<file path="config.mk">
export PLATFORM = ihp-sg13g2
export DESIGN_NAME = cordic_atan_collector_flat
export DESIGN_NICKNAME = d
export VERILOG_FILES = /design/src/rtl/cordic_pkg.sv /design/src/rtl/cordic_atan_collector_if.sv /design/src/rtl/cordic_sync_fifo.sv /design/src/rtl/cordic_atan_collector.sv /design/src/flat_wrapper.sv
export SDC_FILE = /design/constraint.sdc
export NUM_CORES = 1
export LEC_CHECK = 0
export BUFFER_PORTS_ARGS = -buffer_cell sg13g2_buf_1
export CORE_AREA = 18 18 334 180
export DETAILED_ROUTE_END_ITERATION = 10
export DIE_AREA = 0 0 352 198
export PLACE_DENSITY = 0.72
export SLEW_MARGIN = 20
export SYNTH_ARGS = -nofsm -noshare
export SYNTH_HDL_FRONTEND = slang
export SYNTH_HIERARCHICAL = 1
export SYNTH_SLANG_ARGS = --single-unit
export TNS_END_PERCENT = 1
</file>
<file path="constraint.sdc">
create_clock -name clk -period 1.3 [get_ports clk]
set_input_delay 0.195 -clock clk [delete_from_list [all_inputs] [get_ports clk]]
set_output_delay 0.195 -clock clk [all_outputs]
set_load 0.01 [all_outputs]
</file>
<file path="src/rtl/cordic_pkg.sv">
// Shared CORDIC constants and the result entry type passed downstream of the atan pipeline.
package cordic_pkg;

  localparam int unsigned CORDIC_WIDTH     = 16;
  localparam int unsigned CORDIC_ORDER     = 12;
  localparam int unsigned CORDIC_MODE_ATAN = 2;
  localparam int unsigned CORDIC_LAT       = CORDIC_ORDER + 1;
  localparam int unsigned CORDIC_TAG_W     = 8;
  localparam int unsigned CORDIC_DEPTH     = 8;

  typedef struct packed {
    logic [CORDIC_WIDTH-1:0] atan;
    logic [CORDIC_TAG_W-1:0] tag;
  } atan_entry_t;

endpackage

</file>
<file path="src/rtl/cordic_atan_collector_if.sv">
// Issue-credit and result-stream signals between the atan collector and its neighbours.
interface cordic_atan_collector_if
  import cordic_pkg::*;
#(
  parameter int unsigned WIDTH = CORDIC_WIDTH,
  parameter int unsigned TAG_W = CORDIC_TAG_W
) ();

  logic             issue_valid;
  logic [TAG_W-1:0] issue_tag;
  logic             issue_allow;
  logic             out_valid;
  logic             out_ready;
  logic [WIDTH-1:0] out_atan;
  logic [TAG_W-1:0] out_tag;

  modport master (
    output issue_valid, issue_tag, out_ready,
    input  issue_allow, out_valid, out_atan, out_tag
  );

  modport slave (
    input  issue_valid, issue_tag, out_ready,
    output issue_allow, out_valid, out_atan, out_tag
  );

endinterface

</file>
<file path="src/rtl/cordic_sync_fifo.sv">
// First-word fall-through FIFO with a registered head that holds its last value once drained.
module cordic_sync_fifo #(
  parameter int unsigned DEPTH   = 8,
  parameter int unsigned ENTRY_W = 24
) (
  input  logic                   clk,
  input  logic                   reset,
  input  logic                   push,
  input  logic [ENTRY_W-1:0]     din,
  input  logic                   ready,
  output logic                   valid,
  output logic [ENTRY_W-1:0]     dout,
  output logic [$clog2(DEPTH):0] count,
  output logic                   ovf
);

  localparam int unsigned PW = $clog2(DEPTH);

  logic [ENTRY_W-1:0] mem [DEPTH];
  logic [PW-1:0]      wr_ptr;
  logic [PW-1:0]      rd_ptr;
  logic [PW-1:0]      rd_nxt;
  logic               full;
  logic               pop;
  logic               do_push;

  assign valid   = (count != '0);
  assign full    = (count == (PW+1)'(DEPTH));
  assign pop     = valid & ready;
  assign do_push = push & (~full | pop);
  assign ovf     = push & full & ~pop;
  assign rd_nxt  = rd_ptr + 1'b1;

  always_ff @(posedge clk) begin
    if (do_push) mem[wr_ptr] <= din;
  end

  always_ff @(posedge clk) begin
    if (reset) begin
      wr_ptr <= '0;
      rd_ptr <= '0;
      count  <= '0;
      dout   <= '0;
    end else begin
      if (do_push) wr_ptr <= wr_ptr + 1'b1;
      if (pop)     rd_ptr <= rd_nxt;
      case ({do_push, pop})
        2'b10:   count <= count + 1'b1;
        2'b01:   count <= count - 1'b1;
        default: count <= count;
      endcase
      // Head register: next entry on pop, a fresh push into an emptying/empty FIFO, else hold.
      if (pop) begin
        if (count != (PW+1)'(1)) dout <= mem[rd_nxt];
        else if (do_push)        dout <= din;
      end else if (!valid && do_push) begin
        dout <= din;
      end
    end
  end

endmodule

</file>
<file path="src/rtl/cordic_atan_collector.sv">
// Tracks which CORDIC pipeline slots carry real operands, captures their atan words with tags,
// and buffers them into a valid/ready stream guarded by issue credits.
module cordic_atan_collector
  import cordic_pkg::*;
#(
  parameter int unsigned WIDTH = CORDIC_WIDTH,
  parameter int unsigned ORDER = CORDIC_ORDER,
  parameter int unsigned DEPTH = CORDIC_DEPTH,
  parameter int unsigned TAG_W = CORDIC_TAG_W
) (
  input  logic                    clk,
  input  logic                    reset,
  cordic_atan_collector_if.slave  bus,
  input  logic [2*WIDTH-1:0]      cordic_res,
  output logic                    drop_err,
  output logic                    ovf_err
);

  localparam int unsigned LAT = ORDER + 1;
  localparam int unsigned IW  = $clog2(LAT + 1);
  localparam int unsigned CW  = $clog2(DEPTH) + 1;
  localparam int unsigned SW  = CW + IW;

  logic [LAT-1:0]   dl_v;
  logic [TAG_W-1:0] dl_tag [LAT];
  logic [IW-1:0]    inflight;
  logic [CW-1:0]    fifo_count;
  logic [SW-1:0]    occupancy;
  logic             tracked;
  logic             capture;
  logic             fifo_ovf;
  logic [WIDTH+TAG_W-1:0] head;
  logic             unused_res_hi;

  assign tracked   = bus.issue_valid & bus.issue_allow;
  assign capture   = dl_v[LAT-1];
  assign occupancy = SW'(fifo_count) + SW'(inflight);
  // Credit depends only on registered occupancy so it never loops back through issue_valid.
  assign bus.issue_allow = (occupancy < SW'(DEPTH));
  assign unused_res_hi   = ^cordic_res[2*WIDTH-1:WIDTH];

  always_ff @(posedge clk) begin
    if (reset) begin
      dl_v <= '0;
      for (int unsigned i = 0; i < LAT; i++) dl_tag[i] <= '0;
    end else begin
      dl_v      <= {dl_v[LAT-2:0], tracked};
      dl_tag[0] <= bus.issue_tag;
      for (int unsigned i = 1; i < LAT; i++) dl_tag[i] <= dl_tag[i-1];
    end
  end

  always_ff @(posedge clk) begin
    if (reset) begin
      inflight <= '0;
    end else begin
      case ({tracked, capture})
        2'b10:   inflight <= inflight + 1'b1;
        2'b01:   inflight <= inflight - 1'b1;
        default: inflight <= inflight;
      endcase
    end
  end

  always_ff @(posedge clk) begin
    if (reset) begin
      drop_err <= 1'b0;
      ovf_err  <= 1'b0;
    end else begin
      if (bus.issue_valid && !bus.issue_allow) drop_err <= 1'b1;
      if (fifo_ovf)                            ovf_err  <= 1'b1;
    end
  end

  cordic_sync_fifo #(
    .DEPTH   (DEPTH),
    .ENTRY_W (WIDTH + TAG_W)
  ) u_fifo (
    .clk   (clk),
    .reset (reset),
    .push  (capture),
    .din   ({cordic_res[WIDTH-1:0], dl_tag[LAT-1]}),
    .ready (bus.out_ready),
    .valid (bus.out_valid),
    .dout  (head),
    .count (fifo_count),
    .ovf   (fifo_ovf)
  );

  assign bus.out_atan = head[WIDTH+TAG_W-1:TAG_W];
  assign bus.out_tag  = head[TAG_W-1:0];

endmodule
</file>
<file path="src/flat_wrapper.sv">
// flat-port wrapper written by rule: the top's interface ports become plain ports
module cordic_atan_collector_flat import cordic_pkg::*;
#(
  parameter int unsigned WIDTH = CORDIC_WIDTH,
  parameter int unsigned ORDER = CORDIC_ORDER,
  parameter int unsigned DEPTH = CORDIC_DEPTH,
  parameter int unsigned TAG_W = CORDIC_TAG_W
)
  (clk, reset, cordic_res, drop_err, ovf_err, bus_issue_valid, bus_issue_tag, bus_out_ready, bus_issue_allow, bus_out_valid, bus_out_atan, bus_out_tag);
  cordic_atan_collector_if #(.WIDTH(WIDTH), .TAG_W(TAG_W)) bus_i ();
  input  logic clk;
  input  logic reset;
  input  logic [2*WIDTH-1:0] cordic_res;
  output logic drop_err;
  output logic ovf_err;
  input wire logic [$bits(bus_i.issue_valid)-1:0] bus_issue_valid;
  input wire logic [$bits(bus_i.issue_tag)-1:0] bus_issue_tag;
  input wire logic [$bits(bus_i.out_ready)-1:0] bus_out_ready;
  output wire logic [$bits(bus_i.issue_allow)-1:0] bus_issue_allow;
  output wire logic [$bits(bus_i.out_valid)-1:0] bus_out_valid;
  output wire logic [$bits(bus_i.out_atan)-1:0] bus_out_atan;
  output wire logic [$bits(bus_i.out_tag)-1:0] bus_out_tag;
  assign bus_i.issue_valid = bus_issue_valid;
  assign bus_i.issue_tag = bus_issue_tag;
  assign bus_i.out_ready = bus_out_ready;
  assign bus_issue_allow = bus_i.issue_allow;
  assign bus_out_valid = bus_i.out_valid;
  assign bus_out_atan = bus_i.out_atan;
  assign bus_out_tag = bus_i.out_tag;
  cordic_atan_collector #(.WIDTH(WIDTH), .ORDER(ORDER), .DEPTH(DEPTH), .TAG_W(TAG_W)) u_core (.clk(clk), .reset(reset), .bus(bus_i), .cordic_res(cordic_res), .drop_err(drop_err), .ovf_err(ovf_err));
endmodule
</file>
After elaboration in Yosys (flattened, before gate mapping):

Memory sizes are Yosys's and may differ from the RTL's.
Cells that the tools add are included.
W data, S select, Z words.

* eq/ne operators: 7
* bitwise operators: 21
* $mul: 0
* reductions and logical operators: 9
* shift operators: 0
* div/mod/pow operators: 0
* magnitude comparators: 1
* muxes and demuxes: 24
* add/sub/neg operators: 7

Operator list (count)
* $mux W8: 13
* $mux W24: 4
* $pmux W4 S2: 2
* $or A1 B1 Y1: 14
* $add A4 B1 Y4 const B: 2
* $lt A8 B4 Y1 const B: 1
* $sub A4 B1 Y4 const B: 2
* $add A3 B1 Y3 const B: 2
* $reduce_bool A2 Y1: 3
* $add A4 B4 Y5: 1
* $and A1 B1 Y1: 5
* $mux W1: 5
* $eq A2 B1 Y1 const B: 2
* $eq A2 B2 Y1 const B: 2
* $eq A4 B4 Y1 const B: 1
* $ne A4 B1 Y1 const B: 1
* $reduce_bool A4 Y1: 1
* $ne A3 B1 Y1 const B: 1
* $logic_and A1 B1 Y1: 2
* $logic_not A1 Y1: 2
* $not A1 Y1: 2
* $reduce_and A2 Y1: 1

* output and inout port bits: 28
* latch bits: 0
* register bits: 53
* memories kept: 2
* logic and storage cells: 79
* bits in writable memories: 296
* memory bits (read-only): 0

Memory list
* u_core.u_fifo.mem: words 8, width 24, read ports 1, clocked after Yosys merged registers in 0, wr ports 1, line cordic_sync_fifo.sv:19 `logic [ENTRY_W-1:0] mem [DEPTH];`
* u_core.dl_tag: words 13, width 8, read ports 13, clocked after Yosys merged registers in 0, wr ports 13, line cordic_atan_collector.sv:25 `logic [TAG_W-1:0] dl_tag [LAT];`

Depth between registers and ports, before layout:

Gate-level depths: netlist of run 1.

* depth after elaboration: 7
* mapped depth: 9
* gate-level depth less buffers: 5

Modules after synthesis:

Netlist of run 1, hierarchy kept.

Modules (own cells, without submodules)
* cordic_sync_fifo: area each 19632.5 µm², sequential area each 11071.5 µm², instances 1, cells an instance 740
* cordic_atan_collector: area each 7586.0 µm², sequential area each 6025.6 µm², instances 1, cells an instance 295

Least setup slack after synthesis of run 1:

OpenSTA, ideal clock, no wires.

* kind: register to register
* start point: register u_core.u_fifo.count[3]
* end point: memory u_core.u_fifo.mem[1][0]
* slack: 0.165 ns
* buffers on the path: 2
* arrival time: 1.013 ns
* stages on the path, launching flop included: 8
* data required time: 1.178 ns
* path through: dfrbpq_1 > nor2b_2 > nand3b_1 > nand3_1 > nand3b_1 > buf_8 > buf_16 > mux2_1

* cells in the longest elaborated chain, start to end: 6
* elaborated cells on any way between the ends: 8

RTL lines
* start: declaration: line cordic_sync_fifo.sv:13 `output logic [$clog2(DEPTH):0] count,`
* start signal: assignment: line cordic_sync_fifo.sv:48 `2'b10: count <= count + 1'b1;`
* start signal: assignment: line cordic_sync_fifo.sv:49 `2'b01: count <= count - 1'b1;`
* start signal: assignment: line cordic_sync_fifo.sv:50 `default: count <= count;`
* $reduce_bool A4 Y1 or $eq A4 B4 Y1 (tied branches): line cordic_sync_fifo.sv:27, cordic_sync_fifo.sv:28
* $and A1 B1 Y1 or $not A1 Y1 (tied branches): line cordic_sync_fifo.sv:29, cordic_sync_fifo.sv:30
* $or A1 B1 Y1 (*): line cordic_sync_fifo.sv:30 `assign do_push = push & (~full | pop);`
* $and A1 B1 Y1 (*): line cordic_sync_fifo.sv:30
* $mux W1 (*): line cordic_sync_fifo.sv:35 `if (do_push) mem[wr_ptr] <= din;`
* $mux W1 (not written as such) (*): line cordic_sync_fifo.sv:35
* end: declaration: line cordic_sync_fifo.sv:19

Mark *: on every way between the ends. The rest lies on a longest branch, timed or not.

Worst setup path in the final report of run 1:

* start point: register u_core.u_fifo.count[3]
* end point: memory u_core.u_fifo.mem[0][8]

Same word-level chain as after synthesis.

==> results of run 1 <==
power breakdown:
group	internal [mW]	total, mW	switching (mW)
registers	14.6	14.6	0.0105
clock network	6.42	9.54	3.11
logic	0.0816	0.317	0.235
final cells by class:
cell class | count | share of cell area, %
Sequential cell | 349 | 51.40
Multi-Input combinational cell | 581 | 25.80
Inverter | 11 | 0.1854
Clock buffer | 58 | 7.843
Tie cell | 349 | 7.614
Timing Repair Buffer | 211 | 7.150
state kept, by name, indices dropped and copies added, names as in the netlist:
signal and cells:
u_core/drop_err 1, u_core/ovf_err 1, u_core/dl_v 13, u_core/u_fifo/mem 192, u_core/u_fifo/dout 24, u_core/u_fifo/count 4, u_core/u_fifo/wr_ptr 3, u_core/dl_tag 104
u_core/inflight 4, u_core/u_fifo/rd_ptr 3
how the worst min path moves through the flow:
stage	start	end	slack (ns)	depth (start not counted)
CTS	bus_issue_tag[4]	u_core/dl_tag[0][4]	0.02	2
global placement	u_core/dl_tag[0][14]	u_core/dl_tag[0][22]	0.25	1
global route	bus_issue_tag[7]	u_core/dl_tag[0][7]	0.00008	2
floorplan	u_core/dl_tag[0][2]	u_core/dl_tag[0][10]	0.25	1
finish	bus_issue_tag[7]	u_core/dl_tag[0][7]	0.07	2
detailed placement	u_core/dl_tag[0][29]	u_core/dl_tag[0][37]	0.25	1
cell families after synthesis:
logic type	Yosys count	synth area share (%)
muxes	262	20.47
DFF	349	62.81
xor gates and xnor gates	5	0.2666
and+or+nand+nor	242	8.013
other	2	0.05333
buffers and inverters	103	5.619
AOI/OAI and AO/OA	72	2.762
metrics by stage:
step / setup slack (ns) / total power [mW] / instances
finish: -0.01101 / 24.47 / 1559
global route: -0.09110 / 25.03 / 1559
CTS: -0.04890 / 24.58 / 1557
global placement: -0.04334 / 15.02 / 1495
floorplan: 0.1650 / 14.95 / 1382
detailed placement: -0.06511 / 15.03 / 1495
cells in the mapped netlist (all sizes together):
cell,count
tiehi,2
buf,92
a21o,2
or3,2
a221oi,5
or4,2
nand4,4
nor2,19
nor3,6
and2,4
mux2,221
and3,2
o21ai,14
mux4,41
nor2b,127
nand2b,11
inv,11
a22oi,30
nand2,49
nor4,1
xnor2,4
dfrbpq,349
xor2,1
a21oi,21
nand3,6
nand3b,3
or2,6
repair_timing:
action                                  CTS  global route
pin swaps                                 3             5
hold buffers                              0             1
gates resized for setup                   6            34
endpoints found under the setup margin   58           183
endpoints found under the hold margin     0             1
setup buffers                             4             1
per-layer routing:
layer | global-route usage, % | wire length (um) | vias up
Metal1 | - | - | 4622
Metal4 | 0 | 346 | 2
Metal2 | 17.40 | 20870 | 3636
Metal3 | 14.57 | 20160 | 68
Metal5 | 0 | 10 | -
==> impl_metrics.csv, run 1 <==
group,metric,value,unit
final_layout,final_util,66.45,%
detailed_routing,drt_iter0_drc,311,
sta,min_period,1.311,ns
placed_design,io_buffers,55,
synth,synthesis.area,27220,um^2
die,coreArea,50070,um^2
sta,fmax,762.8,MHz
synth,avgSynthCellArea,26.30,um^2
worst_setup_path,reg2reg_slack,-0.01,ns
synth,yosysWarnings,6,
global_routing,gr-total-overflow,0,
die,die_y,198,um
detailed_routing,drt_wl_total,41.39,mm
sta,slew-limit-headroom,90.31,%
placed_design,dp_hpwl,29.70,mm
worst_setup_path,crit_path_start_kind,"flop",
cts,cts-root-buf,"buf_16",
die,taps,0,
worst_setup_path,critPathCaptureType,"flop",
worst_setup_path,slowest_delay,0.18,ns
cts,cts_buffers,53,
worst_setup_path,critPathArrivalTime,1.46,ns
sta,whs,0.06591,ns
die,initial_utilization,54.37,%
final_layout,drive_gt1_share,9.622,%
sta,fin_ws,-0.01101,ns
worst_setup_path,crit_family,"simple AND/OR/NAND/NOR gates",
cts,tritoncts,"done",
worst_setup_path,rr_worst_depth,8,
worst_setup_path,crit_top_cell,"nand3b_1",
run_status,status,"complete, but fails checks",
synth,synth_top_area_share,62.81,%
die,dieArea,69700,um^2
synth,ys_seq_elements,349,
worst_setup_path,critical_path_required,1.45,ns
detailed_routing,drc_errors,0,
worst_setup_path,path_depth,8,
sta,rsz0062_at_grt,"yes",
final_layout,layout.nets,1600,
synth,yosysTopAreaCell,"dfrbpq_1",
final_layout,regArea,17100,um^2
synth,ys_types,38,
sta,slew_violations,0,
worst_setup_path,crit_chain,"nor2b_2 > nand3b_1 > nand3b_1 > buf_4 > nor3_2 > buf_8 > buf_16 > mux2_1",
worst_setup_path,worstReg2RegEnd,"u_core/u_fifo/mem[0][8]",
pwr,ir_worst_vdd,15670,uV
cts,cts_num_sinks,349,
die,rows,42,
worst_setup_path,cp-endpoint,"u_core/u_fifo/mem[0][8]",
worst_hold_path,hold_class,"in2reg",
die,ios,72,
sta,finalCritPeriodShare,100.8,%
run_status,failed_checks,"setup timing",
final_layout,final_cell_mix,"tiehi, dfrbpq_1, mux2_1, buf_1, nor2b_1",
final_layout,multiInputGateArea,8584,um^2
detailed_routing,route.detailed.wl_per_inst,26.55,um
pwr,power_density,735.7,nW/um^2
final_layout,final_common_cell,"tiehi",
sta,drv_fanout,0,
sta,worstMarginPinSlew,0.2429,ns
global_routing,grt_pass1_vias,9187,
worst_setup_path,crit_slowest_cell,"dfrbpq_1",
die,die_x,352,um
sta,hold_violations,0,
placed_design,gp_congestion,0.4698,
final_layout,stdcell_area,33270,um^2
pwr,power.leakage,1295,nW
global_routing,grt_antenna_before_repair,0,
synth,yosys-top-cells-area,"dfrbpq_1, mux2_1, mux4_1, nor2b_1, buf_16",
global_routing,grt_first_pass_wirelength,64.84,mm
detailed_routing,vias,8328,
synth,seq_area_frac_synth,62.81,%
sta,setup_tns,-0.02612,ns
cts,htreeDepth,3,
sta,setup_violations,6,
worst_setup_path,crit_type,"reg2reg",
cts,clkTransAtPathRegs,0.02,ns
cts,clockBufferDepth,3,
worst_setup_path,r2r-start,"u_core/u_fifo/count[3]",
global_routing,grt_usage,7.938,%
sta,finalClockSkew,0.005259,ns
cts,worstSkewPairLatency,0.27,ns
worst_setup_path,critPathLaunch,"u_core/u_fifo/count[3]",
job,max_cap_viol_count,0,
global_routing,grt_max_degree,9,
worst_setup_path,cp_max_fo,8,
worst_setup_path,crit_buf_inv,3,
detailed_routing,dr.pass1.iters,4,
detailed_routing,post_drt_via_cell_ratio,5.342,
placed_design,post_dp_cell_area,30310,um^2
detailed_routing,ant_nets,0,
final_layout,diodes,0,
synth,syn-instance-count,1035,
final_layout,fillers,2179,
final_layout,area_growth,22.22,%
No activity file was read; power rests on OpenSTA's default activity.
==> inputs of run 2 (changes only) <==
--- a/config.mk
+++ b/config.mk
@@ -10,6 +10,7 @@
 export DETAILED_ROUTE_END_ITERATION = 10
 export DIE_AREA = 0 0 352 198
 export PLACE_DENSITY = 0.72
+export SKIP_LAST_GASP = 1
 export SLEW_MARGIN = 20
 export SYNTH_ARGS = -nofsm -noshare
 export SYNTH_HDL_FRONTEND = slang
==> run 2 against run 1 <==
Compared with the run above: the flow still finishes with violations (setup timing); final cell count grew 0.13%; routed wire length shrank 0.34%; sequential power is essentially flat; critical path type unchanged; clock power is essentially flat; critical endpoint is now u_core/u_fifo/mem[6][15]; hold slack is essentially flat; via count shrank 0.19%; flip-flop and latch count is the same.
==> impl_metrics.csv, run 2 (same netlist as run 1, synthesis figures left out) <==
group,metric,value,unit
final_layout,layout.nets,1602,
die,die_x,352,um
worst_setup_path,r2r-start,"u_core/u_fifo/count[3]",
cts,cts_num_sinks,349,
die,ios,72,
pwr,p_sw_share,13.70,%
worst_setup_path,crit_slowest_cell,"dfrbpq_1",
final_layout,final_common_cell,"tiehi",
pwr,clkPwrFrac,39.0,%
sta,slew_violations,0,
sta,whs,0.06575,ns
cts,clkTransAtPathRegs,0.02,ns
worst_setup_path,crit_top_cell,"nand3b_1",
global_routing,grt_usage,7.938,%
detailed_routing,drt_iter0_drc,294,
global_routing,gr-total-overflow,0,
pwr,power_density,740.3,nW/um^2
cts,htreeDepth,3,
die,taps,0,
worst_setup_path,cp-endpoint,"u_core/u_fifo/mem[6][15]",
sta,slew-limit-headroom,90.31,%
worst_setup_path,crit_path_start_kind,"flop",
sta,fin_ws,-0.02260,ns
worst_setup_path,crit_type,"reg2reg",
final_layout,area_growth,21.42,%
pwr,seq_power_share,59.8,%
cts,cts_buffers,53,
detailed_routing,drc_errors,0,
worst_setup_path,rr_worst_depth,8,
sta,finalClockSkew,0.005387,ns
detailed_routing,post_drt_via_cell_ratio,5.325,
cts,cts-root-buf,"buf_16",
sta,fmax,756.1,MHz
final_layout,regMostFlops,"u_core/u_fifo/mem",
die,die_y,198,um
worst_setup_path,cp_max_fo,8,
run_status,failed_checks,"setup timing",
worst_setup_path,crit_chain,"nor2b_2 > nand3b_1 > nand3b_1 > buf_4 > nor3_2 > buf_2 > buf_8 > mux2_1",
die,initial_utilization,54.37,%
job,max_cap_viol_count,0,
run_status,status,"complete, but fails checks",
die,rows,42,
worst_setup_path,critPathCaptureType,"flop",
pwr,power.leakage,1302,nW
placed_design,dp_hpwl,29.70,mm
detailed_routing,dr.pass1.iters,4,
sta,drv_fanout,0,
global_routing,grt_antenna_before_repair,0,
global_routing,grt_max_degree,9,
worst_setup_path,critical_path_required,1.45,ns
pwr,comb_power_share,1.3,%
die,dieArea,69700,um^2
worst_hold_path,hold_class,"in2reg",
detailed_routing,vias,8312,
placed_design,gp_congestion,0.4698,
sta,rsz0062_at_grt,"yes",
pwr,switching_power,3.352,mW
sta,setup_violations,42,
detailed_routing,drt_wl_total,41.25,mm
worst_setup_path,reg2reg_slack,-0.02,ns
sta,setup_tns,-0.4128,ns
worst_setup_path,slowest_delay,0.18,ns
placed_design,post-place-ws,-0.06511,ns
final_layout,diodes,0,
final_layout,final_cell_mix,"tiehi, dfrbpq_1, mux2_1, buf_1, nor2b_1",
cts,tritoncts,"done",
cts,clockBufferDepth,3,
placed_design,io_buffers,55,
sta,hold_violations,0,
final_layout,drive_gt1_share,8.840,%
pwr,p_int,21.11,mW
detailed_routing,ant_nets,0,
sta,min_period,1.323,ns
sta,worstMarginPinSlew,0.2430,ns
worst_setup_path,critPathLaunch,"u_core/u_fifo/count[3]",
final_layout,largest_registers,"u_core/u_fifo/mem: 192 flops, u_core/dl_tag: 104 flops, u_core/u_fifo/dout: 24 flops",
die,coreArea,50070,um^2
detailed_routing,route.detailed.wl_per_inst,26.42,um
final_layout,largest_register_ffs,192,
worst_setup_path,critPathArrivalTime,1.47,ns
cts,worstSkewPairLatency,0.27,ns
worst_setup_path,worstReg2RegEnd,"u_core/u_fifo/mem[6][15]",
sta,finalCritPeriodShare,101.7,%
pwr,ir_worst_vdd,12340,uV
global_routing,grt_first_pass_wirelength,64.83,mm
global_routing,grt_pass1_vias,9185,
## run 2: cell count changes in the layout (fill, tap and decap cells not counted), moves of 2 or more
cell    previous run  this run
buf_16            63        59
buf_8             28        26
buf_4             17        11
buf_1            135       148
## run 2: stage by stage
stage | power (mW) | instance area, um^2 | cells | util, %
6_report | 24.47 | 33050 | 1561 | 66.01
5_1_grt | 25.03 | 33050 | 1561 | 66.01
4_1_cts | 24.58 | 32990 | 1557 | 65.89
3_5_place_dp | 15.03 | 30310 | 1495 | 60.54
3_3_place_gp | 15.02 | 30310 | 1495 | 60.54
2_1_floorplan | 14.95 | 29740 | 1382 | -
## run 2: power by group through the flow
stage / clock network (mW) / registers [mW] / logic, mW
2_1_floorplan: 0 / 14.7 / 0.220
3_3_place_gp: 0 / 14.7 / 0.293
3_5_place_dp: 0 / 14.7 / 0.297
4_1_cts: 9.67 / 14.6 / 0.299
5_1_grt: 10.1 / 14.6 / 0.365
6_report: 9.53 / 14.6 / 0.315
## run 2: per-layer routing
layer,wire [um],part of all wire [%],GRT usage [%]
Metal3,20230,49,14.57
Metal2,20620,50,17.40
Metal4,397,0.96,0
Metal5,0,0,0
## run 2: worst max-delay path, delay by kind of cell (launching register included)
family                 cells  cell delay [ns]
DFF                        1             0.18
and+or+nand+nor            4             0.47
muxes                      1             0.16
buffers and inverters      3             0.39
## run 2: worst min-delay path by stage
stage,from,endpoint,slack [ns],cells past startpoint
floorplan,u_core/dl_tag[0][2],u_core/dl_tag[0][10],0.25,1
global placement,u_core/dl_tag[0][14],u_core/dl_tag[0][22],0.25,1
detailed placement,u_core/dl_tag[0][29],u_core/dl_tag[0][37],0.25,1
CTS,bus_issue_tag[4],u_core/dl_tag[0][4],0.02,2
global route,bus_issue_tag[7],u_core/dl_tag[0][7],0.00008,2
finish,bus_issue_tag[7],u_core/dl_tag[0][7],0.07,2
## run 2: repair_timing
| item | CTS | global route |
|---|---|---|
| setup buffers | 4 | 3 |
| hold buffers | 0 | 1 |
| setup endpoints to repair | 58 | 193 |
| endpoints found under the hold margin | 0 | 1 |
| gates resized for setup | 2 | 6 |
| pin swaps | 1 | 5 |
## run 2: area by class of cell
| type | count | area (um^2) |
|---|---|---|
| timing repair buffer | 213 | 2166 |
| tie | 349 | 2533 |
| sequential | 349 | 17100 |
| clock buffer | 58 | 2609 |
| inverter | 11 | 61.69 |
| multi-input combinational | 581 | 8578 |
| fill | 2198 | 17020 |
==> inputs of run 3 (changes only) <==
--- a/config.mk
+++ b/config.mk
@@ -6,10 +6,10 @@
 export NUM_CORES = 1
 export LEC_CHECK = 0
 export BUFFER_PORTS_ARGS = -buffer_cell sg13g2_buf_1
-export CORE_AREA = 18 18 334 180
+export CORE_AREA = 18 18 337 181
 export DETAILED_ROUTE_END_ITERATION = 10
-export DIE_AREA = 0 0 352 198
-export PLACE_DENSITY = 0.72
+export DIE_AREA = 0 0 355 199
+export PLACE_DENSITY = 0.74
 export SKIP_LAST_GASP = 1
 export SLEW_MARGIN = 20
 export SYNTH_ARGS = -nofsm -noshare
==> constraint.sdc (replaced) <==
create_clock -name clk -period 1.2 [get_ports clk]
set_input_delay 0.18 -clock clk [delete_from_list [all_inputs] [get_ports clk]]
set_output_delay 0.18 -clock clk [all_outputs]
set_load 0.01 [all_outputs]
==> run 3 against run 2 <==
Compared with the run above: the flow still finishes with violations (setup timing); critical path depth did not move; utilization rose by 0.16 points; die area rose by 1.4%; worst setup slack got worse by 0.076 ns.
==> impl_metrics.csv, run 3 (same netlist as run 1, synthesis figures left out) <==
group,metric,value,unit
detailed_routing,route.detailed.wl_per_inst,26.25,um
worst_setup_path,rr_worst_depth,8,
worst_hold_path,worstHoldStart,"bus_issue_tag[6]",
worst_setup_path,crit_slowest_cell,"buf_2",
sta,setup_violations,182,
detailed_routing,ant_nets,0,
sta,drv_fanout,0,
detailed_routing,vias,8439,
final_layout,drive_gt1_share,10.35,%
sta,min_period,1.299,ns
worst_setup_path,crit_buf_inv,3,
run_status,failed_checks,"setup timing",
global_routing,grt_usage,7.823,%
pwr,power_density,792.6,nW/um^2
placed_design,placed_cells,1506,
worst_setup_path,crit_path_start_kind,"flop",
cts,tritoncts,"done",
placed_design,dp_hpwl,29.64,mm
die,die_x,355,um
worst_hold_path,whs_path_depth,2,
final_layout,regMostFlops,"u_core/u_fifo/mem",
die,coreArea,50600,um^2
placed_design,post-place-ws,-0.05337,ns
sta,finalClockSkew,0.009344,ns
cts,cts_buffers,53,
pwr,power.leakage,1326,nW
placed_design,io_buffers,55,
sta,fin_ws,-0.09900,ns
worst_setup_path,slowest_delay,0.20,ns
die,rows,42,
die,taps,0,
final_layout,final_common_cell,"tiehi",
worst_setup_path,crit_type,"reg2reg",
cts,cts-root-buf,"buf_16",
cts,holdBufCountCts,0,
sta,fmax,769.8,MHz
worst_setup_path,worstReg2RegEnd,"u_core/u_fifo/mem[2][20]",
worst_setup_path,cp_max_fo,7,
final_layout,diodes,0,
final_layout,stdcell_area,33480,um^2
run_status,status,"complete, but fails checks",
cts,htreeDepth,3,
die,dieArea,70650,um^2
cts,worstSkewPairLatency,0.28,ns
global_routing,gr-total-overflow,0,
global_routing,grt_first_pass_wirelength,65.61,mm
pwr,ir_worst_vdd,14740,uV
sta,finalCritPeriodShare,108.2,%
placed_design,gp_congestion,0.4607,
worst_setup_path,critPathArrivalTime,1.45,ns
detailed_routing,drt_wl_total,41.34,mm
worst_setup_path,r2r-start,"u_core/u_fifo/count[3]",
sta,slew-limit-headroom,92.26,%
detailed_routing,drt_iter0_drc,332,
worst_setup_path,reg2reg_slack,-0.1,ns
worst_setup_path,critPathCaptureType,"flop",
die,initial_utilization,53.79,%
sta,rsz0062_at_grt,"yes",
sta,hold_violations,0,
final_layout,final_cell_mix,"tiehi, dfrbpq_1, mux2_1, buf_1, nor2b_1",
final_layout,largest_register_ffs,192,
worst_hold_path,hold_class,"in2reg",
placed_design,post_dp_cell_area,30690,um^2
worst_setup_path,crit_family,"buffers and inverters",
job,max_cap_viol_count,0,
detailed_routing,dr.pass1.iters,4,
final_layout,area_growth,23.01,%
detailed_routing,post_drt_via_cell_ratio,5.358,
cts,cts_num_sinks,349,
cts,clockBufferDepth,3,
global_routing,grt_pass1_vias,9399,
detailed_routing,drc_errors,0,
final_layout,layout.nets,1616,
final_layout,final_cells,1575,
die,ios,72,
global_routing,grt_antenna_before_repair,0,
global_routing,grt_max_degree,9,
sta,slew_violations,0,
die,die_y,199,um
worst_setup_path,critical_path_required,1.35,ns
cts,clkTransAtPathRegs,0.02,ns
worst_setup_path,crit_chain,"nor2b_2 > nand3b_1 > buf_4 > nand3b_1 > buf_4 > nor3_2 > buf_2 > mux2_1",
worst_hold_path,min_to,"u_core/dl_tag[0][6]",
sta,worstMarginPinSlew,0.1940,ns
final_layout,largest_registers,"u_core/u_fifo/mem: 192 flops, u_core/dl_tag: 104 flops, u_core/u_fifo/dout: 24 flops",
==> run 3: area by class of cell <==
class | count | area, um^2
fill | 2164 | 17120
sequential | 349 | 17100
multi-input combinational | 581 | 8582
clock buffer | 58 | 2609
timing repair buffer | 227 | 2596
tie | 349 | 2533
inverter | 11 | 61.69
==> run 3: layer usage <==
metal   track usage [%]  up-vias  wire length [um]
Metal1                -     4661                 -
Metal2            20.06     3682             23500
Metal3            12.14       96             17330
Metal4          0.01845        0               510
Metal5                0        -                 0
==> run 3: repair_timing <==
action / in CTS / in global routing
resized for setup: 13 / 1
pin swaps: 6 / 3
cloned: 0 / 0
setup buffers: 9 / 2
endpoints found under the setup margin: 183 / 231
==> run 3: worst max path at each step <==
stage          slack [ns]              startpoint  cells past startpoint                  endpoint
4_1_cts             -0.06  u_core/u_fifo/count[0]                      7           bus_issue_allow
5_1_grt             -0.17  u_core/u_fifo/count[3]                      8  u_core/u_fifo/mem[2][21]
2_1_floorplan        0.07  u_core/u_fifo/count[3]                      7   u_core/u_fifo/mem[1][0]
3_5_place_dp        -0.05  u_core/u_fifo/count[3]                      7    u_core/u_fifo/dout[12]
3_3_place_gp        -0.04           bus_out_ready                      7  u_core/u_fifo/mem[2][18]
6_report             -0.1  u_core/u_fifo/count[3]                      8  u_core/u_fifo/mem[2][20]
==> run 3: worst reg2reg max path, stage delays in order, from the launching register on <==
cell      delay (ns)
dfrbpq_1        0.18
nor2b_2         0.10
nand3b_1        0.05
buf_4           0.10
nand3b_1        0.12
buf_4           0.12
nor3_2          0.11
buf_2           0.20
mux2_1          0.20
==> run 3: where the power goes <==
group	switching, mW	internal, mW	total (mW)
logic	0.257	0.0886	0.346
clock network	3.40	6.96	10.4
registers	0.0117	15.8	15.8
total	3.66	22.9	26.5
==> run 3: per-stage QoR <==
step                      hold slack [ns]  TNS [ns]  util, %  total power [mW]
after floorplan                    0.2464         0        -             16.19
after global placement             0.2472    -2.318    60.65             16.27
after detailed placement           0.2494    -4.090    60.65             16.28
after CTS                         0.01422    -4.826    66.12             26.65
after global routing             0.009135    -22.87    66.17             27.12
final                             0.05041    -8.417    66.17             26.54
